<file path="config.mk">
export PLATFORM = asap7
export DESIGN_NAME = fixed_mult_pipe
export DESIGN_NICKNAME = d
export VERILOG_FILES = /design/src/rtl/fixed_pkg.sv /design/src/rtl/fixed_round_sat.sv /design/src/rtl/fixed_mult_pipe.sv
export SDC_FILE = /design/constraint.sdc
export NUM_CORES = 2
export LEC_CHECK = 0
export ABC_AREA = 1
export BUFFER_PORTS_ARGS = -buffer_cell BUFx4_ASAP7_75t_R
export CAP_MARGIN = 30
export CORE_MARGIN = 2
export CORE_UTILIZATION = 40
export CORNER = BC
export DETAILED_ROUTE_END_ITERATION = 8
export GPL_TIMING_DRIVEN = 0
export PLACE_DENSITY_LB_ADDON = 0.2
export SLEW_MARGIN = 20
export SYNTH_ARGS = -nofsm -noshare
export SYNTH_HDL_FRONTEND = slang
export SYNTH_SLANG_ARGS = --single-unit
</file>
<file path="constraint.sdc">
# times in ps, capacitances in fF
create_clock -name clk -period 1430 [get_ports clk]
set_clock_uncertainty 10 [all_clocks]
set_input_delay 143 -clock clk [delete_from_list [all_inputs] [get_ports clk]]
set_output_delay 143 -clock clk [all_outputs]
set_load 10 [all_outputs]
</file>
<file path="src/rtl/fixed_pkg.sv">
// Shared fixed-point definitions for the butterfly datapath: default Q format,
// rounding-mode encodings and saturation bound helpers.
package fixed_pkg;

    localparam int unsigned INT_BITS_DEF  = 19;
    localparam int unsigned FRAC_BITS_DEF = 18;

    // Widest word the bound helpers can describe.
    localparam int unsigned FIXED_MAX_W = 128;

    localparam logic ROUND_TRUNC   = 1'b0;
    localparam logic ROUND_HALF_UP = 1'b1;

    // Largest positive value of a w-bit two's-complement word, zero-extended;
    // callers truncate the result to their own word width.
    function automatic logic [FIXED_MAX_W-1:0] fixed_max(input int unsigned w);
        return (FIXED_MAX_W'(1) << (w - 1)) - FIXED_MAX_W'(1);
    endfunction

    // Most negative value of a w-bit word; only the low w bits are meaningful.
    function automatic logic [FIXED_MAX_W-1:0] fixed_min(input int unsigned w);
        return FIXED_MAX_W'(1) << (w - 1);
    endfunction

endpackage

</file>
<file path="src/rtl/fixed_round_sat.sv">
// Combinational round / shift / saturate of a double-width Q product back to the
// single-width Q format. Shared with the butterfly adder.
module fixed_round_sat
    import fixed_pkg::*;
#(
    parameter int unsigned  INT_BITS  = INT_BITS_DEF,
    parameter int unsigned  FRAC_BITS = FRAC_BITS_DEF,
    parameter bit           SATURATE  = 1'b1,
    localparam int unsigned W         = INT_BITS + FRAC_BITS
) (
    input  logic [2*W-1:0] p,
    input  logic           round_mode,
    output logic [W-1:0]   c,
    output logic           ovf
);

    localparam int unsigned PW = 2 * W;
    localparam logic [W-1:0] MAX_C = W'(fixed_max(W));
    localparam logic [W-1:0] MIN_C = W'(fixed_min(W));

    logic [PW:0]    half;
    logic [PW:0]    p_rnd;
    logic [PW:0]    r;
    logic [PW-W+1:0] r_hi;

    always_comb begin
        half = '0;
        if (round_mode == ROUND_HALF_UP) begin
            half[FRAC_BITS-1] = 1'b1;
        end
        // One guard bit above the product so the half-ulp add can never wrap.
        p_rnd = {p[PW-1], p} + half;
        r     = $signed(p_rnd) >>> FRAC_BITS;
        // In range iff every bit from the W-bit sign position upward agrees.
        r_hi  = r[PW:W-1];
        ovf   = !((&r_hi) || !(|r_hi));
        if (ovf && SATURATE) begin
            c = r[PW] ? MIN_C : MAX_C;
        end else begin
            c = r[W-1:0];
        end
    end

endmodule

</file>
<file path="src/rtl/fixed_mult_pipe.sv">
// Three-stage pipelined signed Q-format multiplier with valid/ready handshake;
// a stalled output freezes the whole pipeline.
module fixed_mult_pipe
    import fixed_pkg::*;
#(
    parameter int unsigned  INT_BITS  = INT_BITS_DEF,
    parameter int unsigned  FRAC_BITS = FRAC_BITS_DEF,
    parameter bit           SATURATE  = 1'b1,
    localparam int unsigned W         = INT_BITS + FRAC_BITS
) (
    input  logic         clk,
    input  logic         rst,
    input  logic         round_mode,
    input  logic         in_valid,
    output logic         in_ready,
    input  logic [W-1:0] a,
    input  logic [W-1:0] b,
    output logic         out_valid,
    input  logic         out_ready,
    output logic [W-1:0] c,
    output logic         ovf
);

    logic                  stall;
    logic                  s1_valid_q, s2_valid_q, s3_valid_q;
    logic                  s1_mode_q, s2_mode_q;
    logic [W-1:0]          a_q, b_q;
    logic signed [2*W-1:0] a_ext, b_ext, p_d;
    logic [2*W-1:0]        p_q;
    logic [W-1:0]          c_d, c_q;
    logic                  ovf_d, ovf_q;

    assign stall    = s3_valid_q && !out_ready;
    assign in_ready = !stall;

    // Sign-extend to full width so the truncated product is the exact 2W-bit result.
    assign a_ext = {{W{a_q[W-1]}}, a_q};
    assign b_ext = {{W{b_q[W-1]}}, b_q};
    assign p_d   = a_ext * b_ext;

    fixed_round_sat #(
        .INT_BITS  (INT_BITS),
        .FRAC_BITS (FRAC_BITS),
        .SATURATE  (SATURATE)
    ) u_round_sat (
        .p          (p_q),
        .round_mode (s2_mode_q),
        .c          (c_d),
        .ovf        (ovf_d)
    );

    always_ff @(posedge clk or posedge rst) begin
        if (rst) begin
            s1_valid_q <= 1'b0;
            s2_valid_q <= 1'b0;
            s3_valid_q <= 1'b0;
            s1_mode_q  <= 1'b0;
            s2_mode_q  <= 1'b0;
            a_q        <= '0;
            b_q        <= '0;
            p_q        <= '0;
            c_q        <= '0;
            ovf_q      <= 1'b0;
        end else if (!stall) begin
            s1_valid_q <= in_valid;
            s1_mode_q  <= round_mode;
            a_q        <= a;
            b_q        <= b;
            s2_valid_q <= s1_valid_q;
            s2_mode_q  <= s1_mode_q;
            p_q        <= p_d;
            s3_valid_q <= s2_valid_q;
            c_q        <= c_d;
            ovf_q      <= ovf_d;
        end
    end

    assign out_valid = s3_valid_q;
    assign c         = c_q;
    assign ovf       = ovf_q;

endmodule

</file>
<file path="asap7_excerpts/config.mk">
# From asap7/config.mk (excerpt)
# The design's config.mk overrides what is set with ?=.
export DONT_USE_CELLS          = *x1p*_ASAP7* *xp*_ASAP7*
export DONT_USE_CELLS          += SDF* ICG*
export MIN_ROUTING_LAYER       ?= M2
export MIN_CLK_ROUTING_LAYER   ?= M4
export MAX_ROUTING_LAYER       ?= M7
</file>
<file path="asap7_excerpts/tech.lef">
# From asap7/lef/asap7_tech_1x_201209.lef (excerpt)
LAYER M2
  TYPE ROUTING ;
  DIRECTION HORIZONTAL ;
  WIDTH 0.018 ;
  PITCH 0.045 0.036 ;
END M2
LAYER M3
  TYPE ROUTING ;
  DIRECTION VERTICAL ;
  PITCH 0.036 ;
  WIDTH 0.018 ;
END M3
LAYER M4
  TYPE ROUTING ;
  DIRECTION HORIZONTAL ;
  PITCH 0.048 ;
  WIDTH 0.024 ;
END M4
LAYER M5
  TYPE ROUTING ;
  DIRECTION VERTICAL ;
  PITCH 0.048 ;
  WIDTH 0.024 ;
END M5
LAYER M6
  TYPE ROUTING ;
  DIRECTION HORIZONTAL ;
  PITCH 0.064 ;
  WIDTH 0.032 ;
END M6
LAYER M7
  TYPE ROUTING ;
  DIRECTION VERTICAL ;
  PITCH 0.064 ;
  WIDTH 0.032 ;
  TYPE ROUTING ;
  DIRECTION VERTICAL ;
END M7
# From asap7/lef/asap7sc7p5t_28_R_1x_220121a.lef (excerpt)
SITE asap7sc7p5t
  CLASS CORE ;
  SIZE 0.054 BY 0.270 ;
END asap7sc7p5t
</file>
<file path="asap7_excerpts/setRC.tcl">
# From asap7/setRC.tcl (excerpt)
# Resistance in kohm and capacitance in fF, per um of wire. Final timing uses extracted values instead.
set_layer_rc -layer M2 -resistance 4.62311E-02 -capacitance 1.84542E-01
set_layer_rc -layer M3 -resistance 3.63251E-02 -capacitance 1.53955E-01
set_layer_rc -layer M4 -resistance 2.03083E-02 -capacitance 1.89434E-01
set_layer_rc -layer M5 -resistance 1.93005E-02 -capacitance 1.71593E-01
set_layer_rc -layer M6 -resistance 1.18619E-02 -capacitance 1.76146E-01
set_layer_rc -layer M7 -resistance 1.25311E-02 -capacitance 1.47030E-01
set_wire_rc -signal -resistance 3.23151E-02 -capacitance 1.73323E-01
set_wire_rc -clock -resistance 5.13971E-02 -capacitance 1.44549E-01
</file>
<file path="asap7_excerpts/cells.lib">
/* Excerpt of the cell library that the flow read, with its values unchanged. Cells: for some kinds
   of gate, the type with the most instances after synthesis. It also covers part of the worst setup
   path after layout. Delay tables are given for some arcs of that path. Where several tables fit an
   arc's edges, the slowest sets its delay; tables that set no delay on this path are left out.
   Further tables are examples, with their first few index points only. Units and nominal
   conditions, the same in each file, are given once. Other cells, attributes and tables are
   omitted. */
/* asap7/lib/NLDM/asap7sc7p5t_AO_RVT_FF_nldm_211120.lib.gz */
library (asap7sc7p5t_AO_RVT_FF_nldm_211120) {
  delay_model : table_lookup;
  capacitive_load_unit (1,ff);
  leakage_power_unit : "1pW";
  time_unit : "1ps";
  voltage_unit : "1V";
  nom_temperature : 0;
  nom_voltage : 0.77;
  operating_conditions (PVT_0P77V_0C) {
    process : 1;
    temperature : 0;
    voltage : 0.77;
  }
  lu_table_template (delay_template_7x7_x1) {
    variable_1 : input_net_transition;
    variable_2 : total_output_net_capacitance;
  }
  cell (AO221x1_ASAP7_75t_R) {
    area : 0.1458;
    pin (Y) {
      direction : output;
      function : "(A1 * A2) + (B1 * B2) + (C)";
      timing () {
        related_pin : "B1";
        timing_sense : positive_unate;
        timing_type : combinational;
        when : "(A1 * !A2 * B2 * !C)";
        cell_fall (delay_template_7x7_x1) {
          index_1 ("5, 10, 20, 40, 80, 160, 320");
          index_2 ("0.72, 1.44, 2.88, 5.76, 11.52, 23.04, 46.08");
          values ( \
            "18.9433, 21.4987, 25.7485, 33.1131, 46.804, 73.5216, 126.769", \
            "20.1739, 22.728, 26.9718, 34.3538, 48.0323, 74.7578, 128.008", \
            "22.983, 25.516, 29.7602, 37.0739, 50.7698, 77.4887, 130.735", \
            "27.4806, 30.0588, 34.447, 41.9066, 55.4943, 82.2339, 135.474", \
            "33.7214, 36.3988, 40.7846, 48.3255, 62.1979, 89.0992, 142.342", \
            "42.3718, 45.2778, 49.8501, 57.498, 71.3499, 98.2934, 151.897", \
            "54.7402, 57.9834, 62.9712, 70.942, 84.9556, 111.766, 165.173" \
          );
        }
      }
    }
    pin (A1) {
      direction : input;
      capacitance : 0.524398;
      rise_capacitance : 0.51688;
      fall_capacitance : 0.524398;
    }
    pin (A2) {
      direction : input;
      capacitance : 0.490212;
      rise_capacitance : 0.487368;
      fall_capacitance : 0.490212;
    }
    pin (B1) {
      direction : input;
      capacitance : 0.570435;
      rise_capacitance : 0.570421;
      fall_capacitance : 0.570435;
    }
    pin (B2) {
      direction : input;
      capacitance : 0.537586;
      rise_capacitance : 0.537586;
      fall_capacitance : 0.532511;
    }
    pin (C) {
      direction : input;
      capacitance : 0.534412;
      rise_capacitance : 0.526688;
      fall_capacitance : 0.534412;
    }
  }
}
/* asap7/lib/NLDM/asap7sc7p5t_INVBUF_RVT_FF_nldm_220122.lib.gz */
library (asap7sc7p5t_INVBUF_RVT_FF_nldm_211120) {
  cell (INVx1_ASAP7_75t_R) {
    area : 0.04374;
    leakage_power () {
      value : 32.6162;
    }
    pin (Y) {
      direction : output;
      function : "!A";
    }
    pin (A) {
      direction : input;
      capacitance : 0.683716;
      rise_capacitance : 0.683678;
      fall_capacitance : 0.683716;
    }
  }
}
/* asap7/lib/NLDM/asap7sc7p5t_SIMPLE_RVT_FF_nldm_211120.lib.gz */
library (asap7sc7p5t_SIMPLE_RVT_FF_nldm_250407) {
  lu_table_template (delay_template_7x7) {
    variable_1 : input_net_transition;
    variable_2 : total_output_net_capacitance;
  }
  power_lut_template (power_template_7x7) {
    variable_1 : input_transition_time;
    variable_2 : total_output_net_capacitance;
  }
  cell (AND2x2_ASAP7_75t_R) {
    area : 0.08748;
    cell_leakage_power : 91.3895;
    leakage_power () {
      value : 91.3895;
    }
    pin (Y) {
      direction : output;
      function : "(A * B)";
    }
    pin (A) {
      direction : input;
      capacitance : 0.565527;
      rise_capacitance : 0.565527;
      fall_capacitance : 0.554236;
    }
    pin (B) {
      direction : input;
      capacitance : 0.577011;
      rise_capacitance : 0.576139;
      fall_capacitance : 0.577011;
    }
  }
  cell (FAx1_ASAP7_75t_R) {
    area : 0.20412;
    cell_leakage_power : 145.43;
    leakage_power () {
      value : 145.43;
    }
    pin (CON) {
      direction : output;
      function : "(!A * !B) + (!A * !CI) + (!B * !CI)";
      internal_power () {
        related_pin : "CI";
        rise_power (power_template_7x7) {
          index_1 ("5, 10, 20");
          index_2 ("0.72, 1.44");
          values ( \
            "0.563796, 0.567679", \
            "0.555499, 0.561588", \
            "0.542444, 0.551325" \
          );
        }
      }
    }
    pin (SN) {
      direction : output;
      function : "(A * B * !CI) + (A * !B * CI) + (!A * B * CI) + (!A * !B * !CI)";
    }
    pin (A) {
      direction : input;
      capacitance : 2.04328;
      rise_capacitance : 2.04328;
      fall_capacitance : 2.0414;
    }
    pin (B) {
      direction : input;
      capacitance : 2.24198;
      rise_capacitance : 2.23871;
      fall_capacitance : 2.24198;
    }
    pin (CI) {
      direction : input;
      capacitance : 1.65129;
      rise_capacitance : 1.64904;
      fall_capacitance : 1.65129;
    }
  }
  cell (NOR2x1_ASAP7_75t_R) {
    area : 0.08748;
    cell_leakage_power : 45.8729;
    leakage_power () {
      value : 45.8729;
    }
    pin (Y) {
      direction : output;
      function : "(!A * !B)";
      timing () {
        related_pin : "A";
        timing_sense : negative_unate;
        timing_type : combinational;
        cell_fall (delay_template_7x7) {
          index_1 ("5, 10, 20, 40, 80, 160, 320");
          index_2 ("0.72, 1.44, 2.88, 5.76, 11.52, 23.04, 46.08");
          values ( \
            "6.96654, 8.75091, 12.1944, 18.948, 32.341, 59.0431, 112.399", \
            "8.47459, 10.2766, 13.7406, 20.5226, 33.9263, 60.629, 113.963", \
            "10.7685, 13.0528, 16.8839, 23.7075, 37.1277, 63.8568, 117.242", \
            "13.8616, 16.8677, 21.8466, 29.9675, 43.6113, 70.3589, 123.718", \
            "18.0619, 21.9238, 28.4973, 39.1519, 55.9191, 83.3349, 136.721", \
            "23.8376, 28.8276, 37.3514, 51.4132, 73.4674, 107.691, 162.808", \
            "31.9482, 38.4618, 49.5851, 67.7862, 96.8577, 141.957, 211.3" \
          );
        }
      }
    }
    pin (A) {
      direction : input;
      capacitance : 1.08944;
      rise_capacitance : 1.05275;
      fall_capacitance : 1.08944;
    }
    pin (B) {
      direction : input;
      capacitance : 1.10419;
      rise_capacitance : 1.10419;
      fall_capacitance : 1.10223;
    }
  }
}
</file>
## Cells and area after synthesis, for the excerpt's cell types

Instances and area:

| cell | number | area of all instances (µm²) |
|---|---|---|
| INVx1 | 2,698 | 118.011 |
| NOR2x1 | 1,458 | 127.546 |
| FAx1 | 1,372 | 280.053 |
| AND2x2 | 418 | 36.567 |
| AO221x1 | 5 | 0.729 |
| types not in the excerpt (39) | 1,793 | 245.104 |
| total | 7,744 | 808.009 |

## Cell delays on the worst setup path of the routed design

With extracted wires. A load is pins plus wire; the timer also models wire resistance, so a delay can differ from the table's value at that load.

- Kind: register -> register
- Launch clock arrival: 65.3 ps

Arc by arc:

| cell | pins | transitions | wire delay to the input (ps) | slew at the input (ps) | load capacitance (fF) | arc delay (ps) | arrival at the output (ps) |
|---|---|---|---|---|---|---|---|
| DFFASRHQNx1 | CLK -> QN | rise -> rise | 0.0 | 12.0 | 0.66 | 38.7 | 104.0 |
| BUFx2 | A -> Y | rise -> rise | 0.1 | 12.7 | 9.58 | 25.8 | 129.8 |
| BUFx2 | A -> Y | rise -> rise | 0.9 | 33.4 | 12.82 | 33.7 | 164.4 |
| BUFx2 | A -> Y | rise -> rise | 4.9 | 46.3 | 16.26 | 40.2 | 209.5 |
| BUFx2 | A -> Y | rise -> rise | 5.1 | 57.2 | 16.46 | 40.7 | 255.3 |
| NOR2x1 | A -> Y | rise -> fall | 8.0 | 61.1 | 4.40 | 30.2 | 293.5 |
| AND2x2 | B -> Y | fall -> fall | 0.4 | 37.8 | 0.74 | 21.9 | 315.8 |
| AO21x1 | B -> Y | fall -> fall | 0.1 | 6.5 | 8.41 | 33.3 | 349.2 |
| INVx1 | A -> Y | fall -> rise | 1.9 | 47.7 | 2.18 | 19.7 | 370.7 |
| FAx1 | A -> SN | rise -> fall | 0.2 | 24.7 | 5.95 | 95.2 | 466.0 |
| INVx1 | A -> Y | fall -> rise | 0.7 | 119.4 | 6.54 | 51.1 | 517.8 |
| AND3x1 | B -> Y | rise -> rise | 0.5 | 66.1 | 2.12 | 29.6 | 547.9 |
| [8 not listed] | -- | -- | -- | -- | -- | -- | -- |
| FAx1 | CON -> SN | fall -> rise | 0.0 | 22.9 | 0.79 | 13.7 | 823.6 |
| INVx1 | A -> Y | rise -> fall | 0.1 | 26.1 | 2.12 | 13.2 | 836.8 |
| FAx1 | A -> SN | fall -> fall | 0.1 | 16.9 | 3.76 | 65.1 | 902.1 |
| XOR2x2 | A -> Y | fall -> fall | 1.5 | 79.1 | 4.16 | 40.7 | 944.3 |
| AND2x2 | B -> Y | fall -> fall | 0.9 | 18.0 | 2.55 | 19.8 | 965.0 |
| AND2x2 | A -> Y | fall -> fall | 0.2 | 10.2 | 2.10 | 17.5 | 982.7 |
| AND2x2 | B -> Y | fall -> fall | 0.1 | 9.0 | 3.54 | 18.2 | 1,001.0 |
| AND2x2 | A -> Y | fall -> fall | 0.5 | 12.8 | 2.02 | 18.3 | 1,019.7 |
| AO221x1 | B1 -> Y | fall -> fall | 0.2 | 8.8 | 1.32 | 22.0 | 1,041.8 |
| AOI21x1 | B -> Y | fall -> rise | 0.1 | 11.8 | 2.18 | 13.3 | 1,055.2 |
| XNOR2x2 | B -> Y | rise -> rise | 0.5 | 20.1 | 0.65 | 23.2 | 1,078.9 |
| AO21x1 | A1 -> Y | rise -> rise | 0.0 | 6.6 | 0.67 | 12.4 | 1,091.4 |

- Arrival time: 1,091.4 ps
- Data required time: 1,475.4 ps
- Path slack: 384.0 ps

==> metrics <==
status finished, final reports clean; final hold slack roughly 21 ps; DR WL M3 roughly 12000 µm; GRT Residual Overflow 0; DRT Pass-1 Iters 5; Area growth syn-to-layout 5.514%; Routed Antenna Nets 0; async set or reset register ratio after synthesis 100.0%; I/O pin cnt ~120; Tcrit/Tclk final 73.15%; RSZ-0062 raised after global routing false; slowest stage delay, CP 95 ps; DIE AREA 0.002396 mm²; crit end category flip-flop; Max-slew headroom 43.08%; DP Area 841.3 µm²; CP startpoint kind flip-flop; initial core utilization 40.42%; Rows approximately 170; Final Cell Area 852.6 µm²; final count of hold timing violations 0; synth top area cells FAx1 (35%), NOR2x1 (16%), INVx1 (15%), DFFASRHQNx1 (8.2%), XOR2x2 (7.4%); FF+latch area roughly 66 µm²; type of the worst min-delay path flip-flop to flip-flop; clk sinks 174; Initial DRC Count about 1400; port bufs 118; Worst-Skew Late Latency around 80 ps; largest fanout on the critical path 15; Clock transition at path regs 14 ps; Syn Inst Count 7744; fin. max-slew vios 0; Post-Syn Area 808.0 µm²; setup ws final 384.0 ps; Worst-Margin Slew between 150 and 200 ps; Max Cap Violations 0; Via Count 59423; M4 routed WL 4467 µm; RD Place Congestion between 0.6 and 0.7; Root Buffer BUFx16f; Final setup viols 0; first-pass GRT wire length 36210 µm; share of cells above drive strength 1 17.34%; multi-input logic area 597.6 µm²; Core ar. roughly 0.002 mm²; synth cell count leaders INVx1 (2698), NOR2x1 (1458), FAx1 (1372); DPL Wire Length 21650 µm; Ant. Diodes 0; DIE HEIGHT 48.94 µm; sequential area share after synthesis 8.163%; Synth area leader FAx1; required time of the critical path 1475 ps; type of the worst setup path flip-flop to flip-flop; post-CTS setup buffer count 0; Clock Tree Buf Depth 2; pre-CTS WS 395.0 ps; pin count of the biggest net entering global routing 45; vias in the first global route 55004; minimum clock period 1046 ps; synthesized flop and latch total 174; CTS H-tree lvls 4; vias per cell 7.003; Synth cell types 44; Die Wd 48.94 µm; total track usage 12.84%; Fmax 956.0 MHz; wire per inst 2.960 µm; syn_area_per_cell 0.1043 µm²; post-CTS sizing 0; WP buf/inv 9; Yosys Warn Count 1; drc violations 0; CTS tree built; TritonCTS Buffers 17; Worst Path Arrival around 1100 ps; nets@finish 9510; Critical Path Slowest Stage Cell FAx1; Routed Wire Length 25110 µm; filler cell count in the final layout 11090; total negative slack 0 ps; Worst path top cell family by delay adder cells; top-count cell post-synth INVx1; WL M2 8068 µm; Synth top area share 34.66%; Most used DFF post-synth DFFASRHQNx1; cts hold-fix bufs 0
[worst register-to-register path: cells and delay by family, from the launching register on]
kind	cells	stage delay (ps)
compound gates	5	158
xor+xnor	2	66
fa+ha+maj	5	315
buf+inv	9	271
flops	1	39
simple gates	8	178
[cell usage in the layout (no fill, tap or decap), types with 10 or more instances in the layout]
master / count
NAND3x1: 12
AND2x2: 418
AOI21x1: 110
BUFx2: 336
BUFx4: 119
NOR2x1: 1458
BUFx24: 16
NOR2x2: 10
AO21x1: 298
DFFASRHQNx1: 174
FAx1: 1372
XNOR2x2: 46
AO32x1: 18
INVx1: 2697
OAI21x1: 97
TIEHIx1: 174
XOR2x2: 372
OA21x2: 19
NAND2x1: 175
AND3x1: 46
[final timing paths]
check | start | to | slack (ps) | cells after the start
worst min register to register | s1_valid_q$_DFFE_PP0N_ | s2_valid_q$_DFFE_PP0N_ | 21 | 1
worst min-delay path | s1_valid_q$_DFFE_PP0N_ | s2_valid_q$_DFFE_PP0N_ | 21 | 1
worst max-delay path | a_q[36]$_DFFE_PP0N_ | p_q[65]$_DFFE_PP0N_ | 384 | 29
min in group asynchronous | rst | c[7]$_DFFE_PP0N_ | 52 | 2
max in group asynchronous | rst | a_q[24]$_DFFE_PP0N_ | 1156 | 6
worst max register to register | a_q[36]$_DFFE_PP0N_ | p_q[65]$_DFFE_PP0N_ | 384 | 29
[kinds of logic after synthesis]
| group | after synthesis | share of synthesized area, % |
|---|---|---|
| AOI/OAI and AO/OA | 563 | 7.131 |
| and+or+nand+nor | 2155 | 23.68 |
| xor gates and xnor gates | 421 | 8.362 |
| other | 1 | 0.005413 |
| adders and majority gates | 1380 | 34.79 |
| buffers and inverters | 3050 | 17.87 |
| DFF | 174 | 8.163 |
[final cells by class]
type / count / share of cell area, %
inverter: 2699 / 13.85
timing repair buffer: 123 / 1.601
clock buffer: 17 / 0.8585
buffer: 351 / 3.087
tap: 413 / 1.413
sequential: 174 / 7.737
clock inverter: 15 / 0.4634
tie: 174 / 0.8927
multi-input combinational: 4519 / 70.10
[stage by stage]
step	utilization, %	instances
after floorplan	-	7917
final	42.65	8485
after detailed placement	42.08	8453
after global placement	42.00	8448
after global routing	42.65	8485
after CTS	42.65	8485
[flip-flops by register name, indices dropped and copies added, names as in the netlist]
| signal | cells |
|---|---|
| a_q | 37 |
| out_valid | 1 |
| c | 37 |
| b_q | 37 |
| s1_mode_q | 1 |
| s2_mode_q | 1 |
| s1_valid_q | 1 |
| s2_valid_q | 1 |
| ovf | 1 |
| p_q | 57 |
[per-layer routing]
| layer | GRT usage (%) | share of wire [%] |
|---|---|---|
| M2 | 28.75 | 32 |
| M3 | 25.55 | 48 |
| M4 | 6.799 | 18 |
| M5 | 1.708 | 2.0 |
| M6 | 0.02569 | 0.068 |
| M7 | 0 | 0.016 |
Power is left out: the tool's default activity adds up to more than one toggle a clock period on the data nets, which glitch-free logic cannot reach.
